**config.mk**
```make
export PLATFORM = ihp-sg13g2
export DESIGN_NAME = bnn_infer_ctrl
export DESIGN_NICKNAME = d
export VERILOG_FILES = /design/src/rtl/bnn_infer_ctrl.sv
export SDC_FILE = /design/constraint.sdc
export NUM_CORES = 1
export LEC_CHECK = 0
export BUFFER_PORTS_ARGS = -buffer_cell sg13g2_buf_2
export CAP_MARGIN = 20
export CORE_ASPECT_RATIO = 0.75
export CORE_MARGIN = 24
export CORE_UTILIZATION = 35
export CTS_CLUSTER_DIAMETER = 40
export DETAILED_ROUTE_END_ITERATION = 10
export GPL_TIMING_DRIVEN = 0
export SLEW_MARGIN = 20
export SYNTH_ARGS = -nofsm -noshare
export SYNTH_HDL_FRONTEND = slang
export SYNTH_SLANG_ARGS = --single-unit
```
**constraint.sdc**
```tcl
create_clock -name clk_i -period 1.75 [get_ports clk_i]
set_clock_uncertainty 0.2 [all_clocks]
set_input_delay 0.175 -clock clk_i [delete_from_list [all_inputs] [get_ports clk_i]]
set_output_delay 0.175 -clock clk_i [all_outputs]
set_load 0.005 [all_outputs]
```
**src/rtl/bnn_infer_ctrl.sv**
```systemverilog
// Sequencer for the combinational BNN classifier core: assembles an 8x8 image row by row,
// holds it while the core settles, captures the class scores and returns the argmax.
module bnn_infer_ctrl #(
    parameter int unsigned NUM_ROWS      = 8,
    parameter int unsigned ROW_W         = 8,
    parameter int unsigned NUM_CLASSES   = 10,
    parameter int unsigned SCORE_W       = 5,
    parameter int unsigned SETTLE_CYCLES = 2
) (
    input  logic                           clk_i,
    input  logic                           rst_ni,
    input  logic                           clear_i,
    input  logic                           row_valid_i,
    output logic                           row_ready_o,
    input  logic [ROW_W-1:0]               row_data_i,
    output logic [NUM_ROWS*ROW_W-1:0]      image_o,
    input  logic [NUM_CLASSES*SCORE_W-1:0] scores_i,
    output logic                           result_valid_o,
    input  logic                           result_ready_i,
    output logic [3:0]                     class_o,
    output logic [SCORE_W-1:0]             score_o,
    output logic                           busy_o
);

    localparam int unsigned IMG_W     = NUM_ROWS * ROW_W;
    localparam int unsigned SC_W      = NUM_CLASSES * SCORE_W;
    localparam int unsigned ROW_CNT_W = (NUM_ROWS > 1) ? $clog2(NUM_ROWS) : 1;
    localparam int unsigned IDX_W     = $clog2(NUM_CLASSES + 1);
    localparam int unsigned SETTLE_W  = 4;
    localparam int unsigned CLASS_W   = 4;

    typedef enum logic [2:0] {
        S_LOAD    = 3'd0,
        S_SETTLE  = 3'd1,
        S_CAPTURE = 3'd2,
        S_ARGMAX  = 3'd3,
        S_DONE    = 3'd4
    } state_e;

    state_e               state_q, state_d;
    logic [ROW_CNT_W-1:0] row_cnt_q, row_cnt_d;
    logic [SETTLE_W-1:0]  settle_cnt_q, settle_cnt_d;
    logic [IDX_W-1:0]     idx_q, idx_d;
    logic [IMG_W-1:0]     image_q, image_d;
    logic [SC_W-1:0]      score_reg_q, score_reg_d;
    logic [SCORE_W-1:0]   best_score_q, best_score_d;
    logic [IDX_W-1:0]     best_idx_q, best_idx_d;
    logic [CLASS_W-1:0]   class_q, class_d;
    logic [SCORE_W-1:0]   score_out_q, score_out_d;
    logic                 row_ready_q, row_ready_d;
    logic                 busy_q, busy_d;
    logic                 result_valid_q, result_valid_d;

    logic                 row_accept;
    logic [SC_W-1:0]      score_shift;
    logic [SCORE_W-1:0]   cur_score;

    // A row that coincides with clear_i is dropped.
    assign row_accept  = (state_q == S_LOAD) && row_valid_i && !clear_i;
    assign score_shift = score_reg_q >> (32'(idx_q) * SCORE_W);
    assign cur_score   = score_shift[SCORE_W-1:0];

    always_comb begin
        state_d        = state_q;
        row_cnt_d      = row_cnt_q;
        settle_cnt_d   = settle_cnt_q;
        idx_d          = idx_q;
        image_d        = image_q;
        score_reg_d    = score_reg_q;
        best_score_d   = best_score_q;
        best_idx_d     = best_idx_q;
        class_d        = class_q;
        score_out_d    = score_out_q;

        unique case (state_q)
            S_LOAD: begin
                if (row_accept) begin
                    // The k-th row lands in image row NUM_ROWS-1-k (first row at the MSBs).
                    for (int unsigned r = 0; r < NUM_ROWS; r++) begin
                        if (row_cnt_q == ROW_CNT_W'(NUM_ROWS - 1 - r)) begin
                            image_d[r*ROW_W +: ROW_W] = row_data_i;
                        end
                    end
                    if (row_cnt_q == ROW_CNT_W'(NUM_ROWS - 1)) begin
                        state_d      = S_SETTLE;
                        row_cnt_d    = '0;
                        settle_cnt_d = SETTLE_W'(SETTLE_CYCLES);
                    end else begin
                        row_cnt_d = row_cnt_q + 1'b1;
                    end
                end
            end
            S_SETTLE: begin
                if (settle_cnt_q <= SETTLE_W'(1)) begin
                    state_d = S_CAPTURE;
                end else begin
                    settle_cnt_d = settle_cnt_q - 1'b1;
                end
            end
            S_CAPTURE: begin
                score_reg_d = scores_i;
                idx_d       = '0;
                state_d     = S_ARGMAX;
            end
            S_ARGMAX: begin
                // One lane per cycle, then a commit cycle that publishes the winner.
                if (idx_q == IDX_W'(NUM_CLASSES)) begin
                    class_d     = CLASS_W'(best_idx_q);
                    score_out_d = best_score_q;
                    state_d     = S_DONE;
                end else begin
                    if ((idx_q == '0) || ($signed(cur_score) > $signed(best_score_q))) begin
                        best_score_d = cur_score;
                        best_idx_d   = idx_q;
                    end
                    idx_d = idx_q + 1'b1;
                end
            end
            S_DONE: begin
                if (result_ready_i) begin
                    state_d   = S_LOAD;
                    row_cnt_d = '0;
                end
            end
            default: begin
                state_d   = S_LOAD;
                row_cnt_d = '0;
            end
        endcase

        if (clear_i) begin
            state_d   = S_LOAD;
            row_cnt_d = '0;
        end

        row_ready_d    = (state_d == S_LOAD);
        busy_d         = (state_d != S_LOAD);
        result_valid_d = (state_d == S_DONE);
    end

    always_ff @(posedge clk_i or negedge rst_ni) begin
        if (!rst_ni) begin
            state_q        <= S_LOAD;
            row_cnt_q      <= '0;
            settle_cnt_q   <= '0;
            idx_q          <= '0;
            image_q        <= '0;
            score_reg_q    <= '0;
            best_score_q   <= '0;
            best_idx_q     <= '0;
            class_q        <= '0;
            score_out_q    <= '0;
            row_ready_q    <= 1'b1;
            busy_q         <= 1'b0;
            result_valid_q <= 1'b0;
        end else begin
            state_q        <= state_d;
            row_cnt_q      <= row_cnt_d;
            settle_cnt_q   <= settle_cnt_d;
            idx_q          <= idx_d;
            image_q        <= image_d;
            score_reg_q    <= score_reg_d;
            best_score_q   <= best_score_d;
            best_idx_q     <= best_idx_d;
            class_q        <= class_d;
            score_out_q    <= score_out_d;
            row_ready_q    <= row_ready_d;
            busy_q         <= busy_d;
            result_valid_q <= result_valid_d;
        end
    end

    assign row_ready_o    = row_ready_q;
    assign busy_o         = busy_q;
    assign result_valid_o = result_valid_q;
    assign image_o        = image_q;
    assign class_o        = class_q;
    assign score_o        = score_out_q;

endmodule

```
==> results of run 1 <==
[stage by stage]
step / hold slack [ns] / cell area, um2
after floorplan: 0.06945 / 12050
after global placement: 0.08127 / 13220
after detailed placement: 0.1001 / 13520
after CTS: 0.01849 / 16620
after global routing: 0.01899 / 16870
final: 0.01935 / 16870
[cell usage after synthesis (all sizes together)]
cell type / n / area (um2)
nand2b: 4 / 36.29
nor2: 19 / 145.2
or3: 3 / 38.10
nor4: 3 / 43.55
nor2b: 7 / 70.76
a221oi: 5 / 72.58
nand2: 21 / 152.4
and3: 4 / 50.80
a22oi: 12 / 130.2
a21o: 12 / 157.9
mux4: 5 / 190.5
dfrbpq: 148 / 7250
xnor2: 2 / 29.03
buf: 41 / 424.6
nand3: 7 / 63.50
inv: 15 / 81.65
a21oi: 15 / 141.5
and2: 4 / 36.29
nand3b: 3 / 38.10
nor3: 13 / 125.2
or2: 3 / 27.22
mux2: 139 / 2522
nand4: 7 / 76.20
o21ai: 16 / 145.2
[routing by layer]
| layer | part of all wire, % | GRT usage (%) | vias up |
|---|---|---|---|
| Metal5 | 0 | 0 | - |
| Metal4 | 2.5 | 0 | 0 |
| Metal3 | 40 | 10.46 | 126 |
| Metal2 | 57 | 18.39 | 2524 |
| Metal1 | - | - | 2640 |
[sequential cells by signal (all words and copies together) (netlist names)]
name and cells:
row_cnt_q 3, image_o 64, class_o 4, best_idx_q 4
state_q 2, busy_o 1, score_reg_q 50, best_score_q 5
idx_q 4, row_ready_o 1, settle_cnt_q 4, score_o 5
result_valid_o 1
[final cells by class]
| type | instances | area, um2 |
|---|---|---|
| fill | 1731 | 16310 |
| buffer | 39 | 428.2 |
| clock inverter | 12 | 65.32 |
| sequential | 148 | 7254 |
| inverter | 15 | 81.65 |
| clock buffer | 49 | 1504 |
| multi-input combinational | 304 | 4336 |
| timing repair buffer | 296 | 3201 |
[worst max-delay path by stage]
| stage | from | end | cells after the start | slack, ns |
|---|---|---|---|---|
| floorplan | idx_q[0]$_DFFE_PN0P_ | best_score_q[0]$_DFFE_PN0P_ | 10 | 0.08 |
| global placement | rst_ni | image_o[63]$_DFFE_PN0P_ | 1 | -0.62 |
| detailed placement | idx_q[0]$_DFFE_PN0P_ | best_score_q[0]$_DFFE_PN0P_ | 12 | -0.75 |
| CTS | idx_q[0]$_DFFE_PN0P_ | best_score_q[0]$_DFFE_PN0P_ | 11 | -0.13 |
| global route | idx_q[0]$_DFFE_PN0P_ | best_idx_q[2]$_DFFE_PN0P_ | 12 | -0.24 |
| finish | idx_q[0]$_DFFE_PN0P_ | best_score_q[0]$_DFFE_PN0P_ | 11 | -0.16 |
[placed cells by master (no fill, tap or decap), types with 9 or more instances in the layout]
cell type      instances
a21oi_1               13
a22oi_1               12
buf_1                102
buf_16                21
buf_2                151
buf_4                  9
buf_8                 40
dfrbpq_1             146
dlygate4sd3_1         61
inv_1                 27
mux2_1               138
nand2_1               17
nor2_1                16
nor3_1                11
o21ai_1               16
[critical path: stages, from the launching register on]
cell and delay [ns]:
dfrbpq_2 0.22, buf_16 0.09, buf_16 0.07, mux4_1 0.26, a22oi_1 0.17, nand2_2 0.09, a21o_1 0.12, a22oi_1 0.08
buf_2 0.11, buf_8 0.08, a21o_2 0.12, mux2_1 0.17
[power breakdown]
part           switching, W  total (W)  internal [W]
Clock               0.00121    0.00394       0.00273
Combinational      0.000423    0.00104      0.000621
Sequential         0.000157    0.00530       0.00514
Total               0.00179     0.0103       0.00849
[kinds of logic after synthesis]
kind of cell | Yosys count | synth area share (%)
DFF | 148 | 60.17
muxes | 144 | 22.51
and+or+nand+nor | 98 | 7.499
AOI/OAI and AO/OA | 60 | 5.372
buffers and inverters | 56 | 4.201
xor gates and xnor gates | 2 | 0.2409
[timing repair]
action	in CTS	in global routing
pin swaps	19	15
setup buffers	58	15
endpoints found under the setup margin	67	72
hold buffers	61	0
hold endpoints to repair	121	0
gates resized for setup	32	30
==> flow_summary.toml, run 1 <==
[clock_tree]
path_clk_slew_ns = 0.03
numCtsBuffers = 49
tritoncts = "done"
cts_max_level = 5
ctsRootBufferMaster = "buf_8"
cts.sinks = 148
clk_path_buf_depth = 3
insertion_delay_ns = 0.37

[floorplan]
dieArea_um2 = 54730
die_w_um = 262.3
taps = 0
start_util_pct = 36.32
core_um2 = 33180
fp-row-count = 41
die_h_um = 208.7
pin_count = 139

[hold_path]
min_from = "row_valid_i"
hold_end = "row_cnt_q[2]$_DFFE_PN0P_"
holdPathStages = 6
min-delay-path-class = "in2reg"

[finish]
area_delta_synth_final_pct = 40.01
fin_util_pct = 50.85
fin_cells = 863
nNetsFinal = 916
layout-drive-gt1-share_pct = 28.39
diodes = 0

[logic_synthesis]
ys_ff_latch = 148
synth_cells = 508
syn_area_um2 = 12050
avgSynthCellArea_um2 = 23.72
postSynthNetCount = 571
ys_seq_area_share_pct = 60.17
yosysUniqueCellTypes = 35
yosysWarnings = 1

[setup_path]
required_ns = 1.80
endpoint_kind = "flip-flop"
rrSetupSlack_ns = -0.16
start_kind = "flip-flop"
crit_type = "reg2reg"
cp.arrival_ns = 1.95
crit_path_max_fanout = 8
worstReg2RegEnd = "best_score_q[0]$_DFFE_PN0P_"
reg2reg_from = "idx_q[0]$_DFFE_PN0P_"
ff2ff_path_depth = 11

[placed_design]
dpl.hpwl_um = 21170
dp_cells = 679
portBuffers = 129
place.gp.congestion = 0.5108
place_ws_ns = -0.7512

[sta]
tns_ns = -1.132
period_minus_slack_ns = 1.906
max_clock_freq_ghz = 0.5247
worst_pin_slew_ns = 0.2881
setup_viol = 9
slew_violations = 0
hold_violations = 0
fin_crit_sh_pct = 108.9
layout_setup_ws_ns = -0.1557
drv_fanout = 1
rsz0062_at_grt = "true"
relSlewSlack_pct = 88.51

[power]
power-per-cell-area_nw_per_um2 = 609.4
finalPower_w = 0.01028
p_leak_nw = 1182
ir_drop_mv = 7.645

[route]
routed-wl-metal4_um = 734
drc_errors = 0
drt-metal2-wl_um = 16680
final_antenna_net_count = 0
first_pass_iters = 4
drt_iter0_drc = 375
vias_per_cell = 6.130
routed_wl_um = 29260
vias = 5290
wl_metal3_um = 11840
avgRoutedWirePerCell_um = 33.90

[global_route]
grt_pass1_wl_um = 43010
grt_max_degree = 17
grt_pass1_vias = 5598
grt-ovfl-total = 0
antenna_found_initial = 0
grt_use_total_pct = 6.978

[outcome]
violations = "fanout limit, setup timing"
status = "finished, violations left"

[run]
drv_cap = 0
Note: power is estimated with default switching activity, not from simulation.
==> inputs of run 2 (changes only) <==
--- a/config.mk
+++ b/config.mk
@@ -5,6 +5,7 @@
 export SDC_FILE = /design/constraint.sdc
 export NUM_CORES = 1
 export LEC_CHECK = 0
+export ABC_AREA = 1
 export BUFFER_PORTS_ARGS = -buffer_cell sg13g2_buf_2
 export CAP_MARGIN = 20
 export CORE_ASPECT_RATIO = 0.75
==> flow_summary.toml, run 2 <==
[floorplan]
die_w_um = 261.0
core_um2 = 32950
pin_count = 139
taps = 0
fp-row-count = 41
die_h_um = 207.8
start_util_pct = 36.14
dieArea_um2 = 54220

[setup_path]
required_ns = 1.81
endpoint_kind = "flip-flop"
start_kind = "flip-flop"
ff2ff_path_depth = 16
crit_path_max_fanout = 8
cp.arrival_ns = 1.94
crit_type = "reg2reg"

[global_route]
grt-ovfl-total = 0
grt_max_degree = 17
antenna_found_initial = 0
grt_pass1_vias = 5958
grt_pass1_wl_um = 43520
grt_use_total_pct = 7.125

[run]
drv_cap = 0

[logic_synthesis]
synth_most_common_cell = "nand2_1"
yosys-top-cells-area = "dfrbpq_1, nand2_1, o21ai_1"
synth_comb_area_leader = "simple AND/OR/NAND/NOR gates"
synthSimpleGateAreaFrac_pct = 16.77
syn_area_um2 = 11910
synth-compound-area-share_pct = 10.89
ys_seq_area_share_pct = 60.88
yosys-mux-area-fraction_pct = 3.961
yosysWarnings = 1
synthDominantCellAreaShare_pct = 60.88
ys_ff_latch = 148
yosysUniqueCellTypes = 29
synth.largest_area_cell = "dfrbpq_1"
synth_cells = 668
yosys.area_share.xor_xnor_pct = 0.1219
synth_commonest_cells = "nand2_1, dfrbpq_1, o21ai_1"
synth-main-ff-cell = "dfrbpq_1"
postSynthNetCount = 731
avgSynthCellArea_um2 = 17.83

[clock_tree]
tritoncts = "done"
path_clk_slew_ns = 0.03
insertion_delay_ns = 0.38
clk_path_buf_depth = 3
ctsRootBufferMaster = "buf_8"
cts.sinks = 148
numCtsBuffers = 49
cts_max_level = 5

[placed_design]
place.gp.congestion = 0.5051
place_ws_ns = -0.8202
portBuffers = 138
dpl.hpwl_um = 21900
placed_area_um2 = 13520

[sta]
rsz0062_at_grt = "true"
drv_fanout = 1
layout_setup_ws_ns = -0.1363
period_minus_slack_ns = 1.886
relSlewSlack_pct = 88.65
fin_crit_sh_pct = 107.8
max_clock_freq_ghz = 0.5301
hold_violations = 0
worst_pin_slew_ns = 0.2846
tns_ns = -1.177
slew_violations = 0
setup_viol = 9

[finish]
largest_reg_flops = 64
final_common_cell = "nand2_1"
diodes = 0
fin_area_um2 = 16610
area_delta_synth_final_pct = 39.50
nNetsFinal = 1055
layout-drive-gt1-share_pct = 26.95
final_cell_mix = "nand2_1, buf_2, dfrbpq_1"

[route]
drt-metal2-wl_um = 15580
vias = 5504
drc_errors = 0
final_antenna_net_count = 0
avgRoutedWirePerCell_um = 29.23
first_pass_iters = 4
routed_wl_um = 29290
dr.max_layer_used = "Metal4"
routed-wl-metal4_um = 468
drt_iter0_drc = 263
vias_per_cell = 5.493
wl_metal3_um = 13240

[power]
ir_drop_mv = 12.45
finalPower_w = 0.01035
p_leak_nw = 1163
power-per-cell-area_nw_per_um2 = 623.1

[hold_path]
min-delay-path-class = "reg2reg"
holdPathStages = 2

[outcome]
status = "finished, violations left"
violations = "fanout limit, setup timing"
## run 2: cell types whose count changed after synthesis, moves of 7 or more
cell     delta
buf_1      -11
a22oi_1    -10
nor2_1     +10
inv_1      +51
nor3_1      -7
nand2_1   +147
a21o_1      -8
o21ai_1   +100
nand3_1    +21
nand2_2    +12
buf_2       -9
nand4_1     -7
mux2_1    -113
## run 2: final timing paths
| kind | from | to | slack, ns |
|---|---|---|---|
| min | score_o[4]$_DFFE_PN0P_ | score_o[4]$_DFFE_PN0P_ | 0.08 |
| max reg2reg | idx_q[0]$_DFFE_PN0P_ | best_idx_q[1]$_DFFE_PN0P_ | -0.14 |
| max in group asynchronous | rst_ni | image_o[32]$_DFFE_PN0P_ | 0.45 |
| max | idx_q[0]$_DFFE_PN0P_ | best_idx_q[1]$_DFFE_PN0P_ | -0.14 |
| min in group asynchronous | rst_ni | image_o[19]$_DFFE_PN0P_ | 0.15 |
| min reg2reg | score_o[4]$_DFFE_PN0P_ | score_o[4]$_DFFE_PN0P_ | 0.08 |
## run 2: what timing repair did
item	in CTS	in global routing
setup buffers	28	2
endpoints found under the hold margin	92	0
setup endpoints to repair	62	61
hold buffers	60	0
pin swaps	15	11
gates resized for setup	50	23
## run 2: report_power, final
| part | total [W] | switching [W] | internal, W |
|---|---|---|---|
| combinational | 0.00103 | 0.000505 | 0.000522 |
| clock | 0.00393 | 0.00120 | 0.00273 |
| sequential | 0.00540 | 0.000167 | 0.00523 |
| total | 0.0104 | 0.00187 | 0.00848 |
## run 2: cells by family (layout without fill, tap and decap cells)
family,after synthesis,in the layout
simple gates,253,253
buf+inv,99,433
mux,26,26
xor+xnor,1,1
flops,148,148
compound gates,141,141
## run 2: critical path, stage by stage (launching register included)
cell,delay (ns)
dfrbpq_2,0.24
buf_2,0.14
nand2_2,0.12
inv_2,0.09
nand2_1,0.12
nand3_1,0.09
nand3_1,0.15
nand2_2,0.09
nor2_2,0.05
a21oi_2,0.07
nand2_2,0.05
nand2_2,0.05
buf_8,0.08
nand2_2,0.06
buf_8,0.10
nand2_1,0.04
nand2_1,0.04
## run 2: metal layers
metal,vias up,GRT usage [%]
Metal5,-,0
Metal4,0,0
Metal3,72,11.99
Metal2,2482,17.08
Metal1,2950,-
## run 2: per-stage QoR
step	hold slack, ns	cells	util (%)
after floorplan	0.03462	668	-
after global placement	0.07621	806	39.94
after detailed placement	0.08046	856	41.04
after CTS	0.08684	1002	50.19
after global routing	0.09265	1002	50.42
final	0.08341	1002	50.42
## run 2: layout make-up
cell class / count / area (um2)
buffer: 26 / 419.1
clock buffer: 49 / 1504
clock inverter: 12 / 65.32
fill: 1830 / 16340
inverter: 71 / 420.9
multi-input combinational: 421 / 3870
sequential: 148 / 7254
timing repair buffer: 275 / 3081
==> inputs of run 3 (changes only) <==
--- a/config.mk
+++ b/config.mk
@@ -8,12 +8,12 @@
 export ABC_AREA = 1
 export BUFFER_PORTS_ARGS = -buffer_cell sg13g2_buf_2
 export CAP_MARGIN = 20
-export CORE_ASPECT_RATIO = 0.75
 export CORE_MARGIN = 24
 export CORE_UTILIZATION = 35
 export CTS_CLUSTER_DIAMETER = 40
 export DETAILED_ROUTE_END_ITERATION = 10
 export GPL_TIMING_DRIVEN = 0
+export PLACE_DENSITY = 0.54
 export SLEW_MARGIN = 20
 export SYNTH_ARGS = -nofsm -noshare
 export SYNTH_HDL_FRONTEND = slang
==> flow_summary.toml, run 3 (same netlist as run 2, synthesis figures left out) <==
[finish]
largest_reg_flops = 64
area_delta_synth_final_pct = 39.08
final_cell_mix = "nand2_1, buf_2, dfrbpq_1"
diodes = 0
fin_area_um2 = 16560
nNetsFinal = 1056
final_common_cell = "nand2_1"
layout-drive-gt1-share_pct = 27.32

[global_route]
grt_pass1_vias = 5970
grt-ovfl-total = 0
grt_max_degree = 17
antenna_found_initial = 0
grt_pass1_wl_um = 44080
grt_use_total_pct = 7.283

[floorplan]
fp-row-count = 48
core_um2 = 33440
start_util_pct = 35.61
die_w_um = 232.5
pin_count = 139
dieArea_um2 = 54040
die_h_um = 232.5
taps = 0

[route]
routed_wl_um = 29530
vias_per_cell = 5.522
vias = 5539
first_pass_iters = 4
final_antenna_net_count = 0
drc_errors = 0
avgRoutedWirePerCell_um = 29.44
drt_iter0_drc = 323

[setup_path]
crit_type = "reg2reg"
cp.arrival_ns = 1.86
crit_path_max_fanout = 5
required_ns = 1.81
start_kind = "flip-flop"
endpoint_kind = "flip-flop"

[clock_tree]
ctsRootBufferMaster = "buf_8"
cts_max_level = 5
clk_path_buf_depth = 3
numCtsBuffers = 49
cts.sinks = 148
path_clk_slew_ns = 0.03
tritoncts = "done"
insertion_delay_ns = 0.37

[power]
switchingPower_w = 0.001893
power-per-cell-area_nw_per_um2 = 627.0
p_leak_nw = 1182
clkPwrFrac_pct = 38.0
switching_share_pct = 18.23
finalPower_w = 0.01039
pwr-share-seq_pct = 52.0
ir_drop_mv = 13.44
p_comb_share_pct = 10.0
intPower_w = 0.008492

[placed_design]
place_ws_ns = -0.7769
placed_area_um2 = 13530
dpl.hpwl_um = 21800
portBuffers = 138
place.gp.congestion = 0.5253

[outcome]
status = "finished, violations left"
violations = "fanout limit, setup timing"

[hold_path]
min-delay-path-class = "in2async"

[sta]
drv_fanout = 1
fin_crit_sh_pct = 103.0
hold_slack_ns = 0.07832
hold_violations = 0
max_clock_freq_ghz = 0.5550
worst_pin_slew_ns = 0.2919
relSlewSlack_pct = 88.36
rsz0062_at_grt = "true"
period_minus_slack_ns = 1.802
slew_violations = 0
setup_viol = 9
layout_setup_ws_ns = -0.05188

[run]
drv_cap = 0
## run 3: path summary, 6_finish.rpt
check | start | cells past startpoint | slack (ns) | end
worst max-delay path | idx_q[0]$_DFFE_PN0P_ | 16 | -0.05 | best_idx_q[0]$_DFFE_PN0P_
worst min-delay path | rst_ni | 3 | 0.08 | image_o[21]$_DFFE_PN0P_
worst max register to register | idx_q[0]$_DFFE_PN0P_ | 16 | -0.05 | best_idx_q[0]$_DFFE_PN0P_
worst min register to register | best_idx_q[2]$_DFFE_PN0P_ | 2 | 0.09 | best_idx_q[2]$_DFFE_PN0P_
max in group asynchronous | rst_ni | 6 | 0.46 | image_o[3]$_DFFE_PN0P_
min in group clk_i | best_idx_q[2]$_DFFE_PN0P_ | 2 | 0.09 | best_idx_q[2]$_DFFE_PN0P_
## run 3: power groups by stage
stage / combinational [W] / clock [W] / sequential (W)
floorplan: 0.000355 / 0 / 0.00541
global placement: 0.000886 / 0 / 0.00545
detailed placement: 0.000924 / 0 / 0.00543
CTS: 0.00105 / 0.00398 / 0.00540
global route: 0.00116 / 0.00416 / 0.00544
finish: 0.00104 / 0.00395 / 0.00540
## run 3: per-stage QoR
step	util [%]	TNS, ns	instances
finish	49.53	-0.3457	1003
global route	49.53	-1.453	1003
global placement	39.36	-109.74	806
detailed placement	40.46	-11.46	857
CTS	49.34	-0.3382	1003
floorplan	-	0	668
## run 3: layer usage
metal	share of wire [%]	wire length, um	vias up	GRT usage [%]
Metal2	53	15690	2504	17.69
Metal3	45	13220	87	11.92
Metal1	-	-	2943	-
Metal4	2.0	589	5	0.1203
Metal5	0.085	25	-	0
## run 3: worst max-delay path: stages (launching register included)
cell and delay (ns):
dfrbpq_2 0.23, buf_16 0.10, buf_16 0.08, buf_8 0.07, nand2_1 0.04, nand3_1 0.12
nand3_1 0.09, nand3_1 0.15, nand2_2 0.08, nor2_2 0.04, a21oi_2 0.06, nand2_2 0.05
nand2_2 0.04, buf_8 0.08, buf_4 0.10, nand3_1 0.10, nand2_2 0.05
## run 3: cell type report
cell class	instances	area, um2
inverters	71	422.8
plain buffers	26	388.3
multi-input cells	421	3903
clock inverters	12	65.32
repair buffers	276	3026
clock buffers	49	1504
flip-flops and latches	148	7254
fillers	1927	16880
## run 3: repair_timing
item	4_1_cts	5_1_grt
gates resized for setup	44	22
endpoints found under the hold margin	106	0
hold buffers	60	0
pin swaps	13	14
setup buffers	27	3
endpoints found under the setup margin	34	55
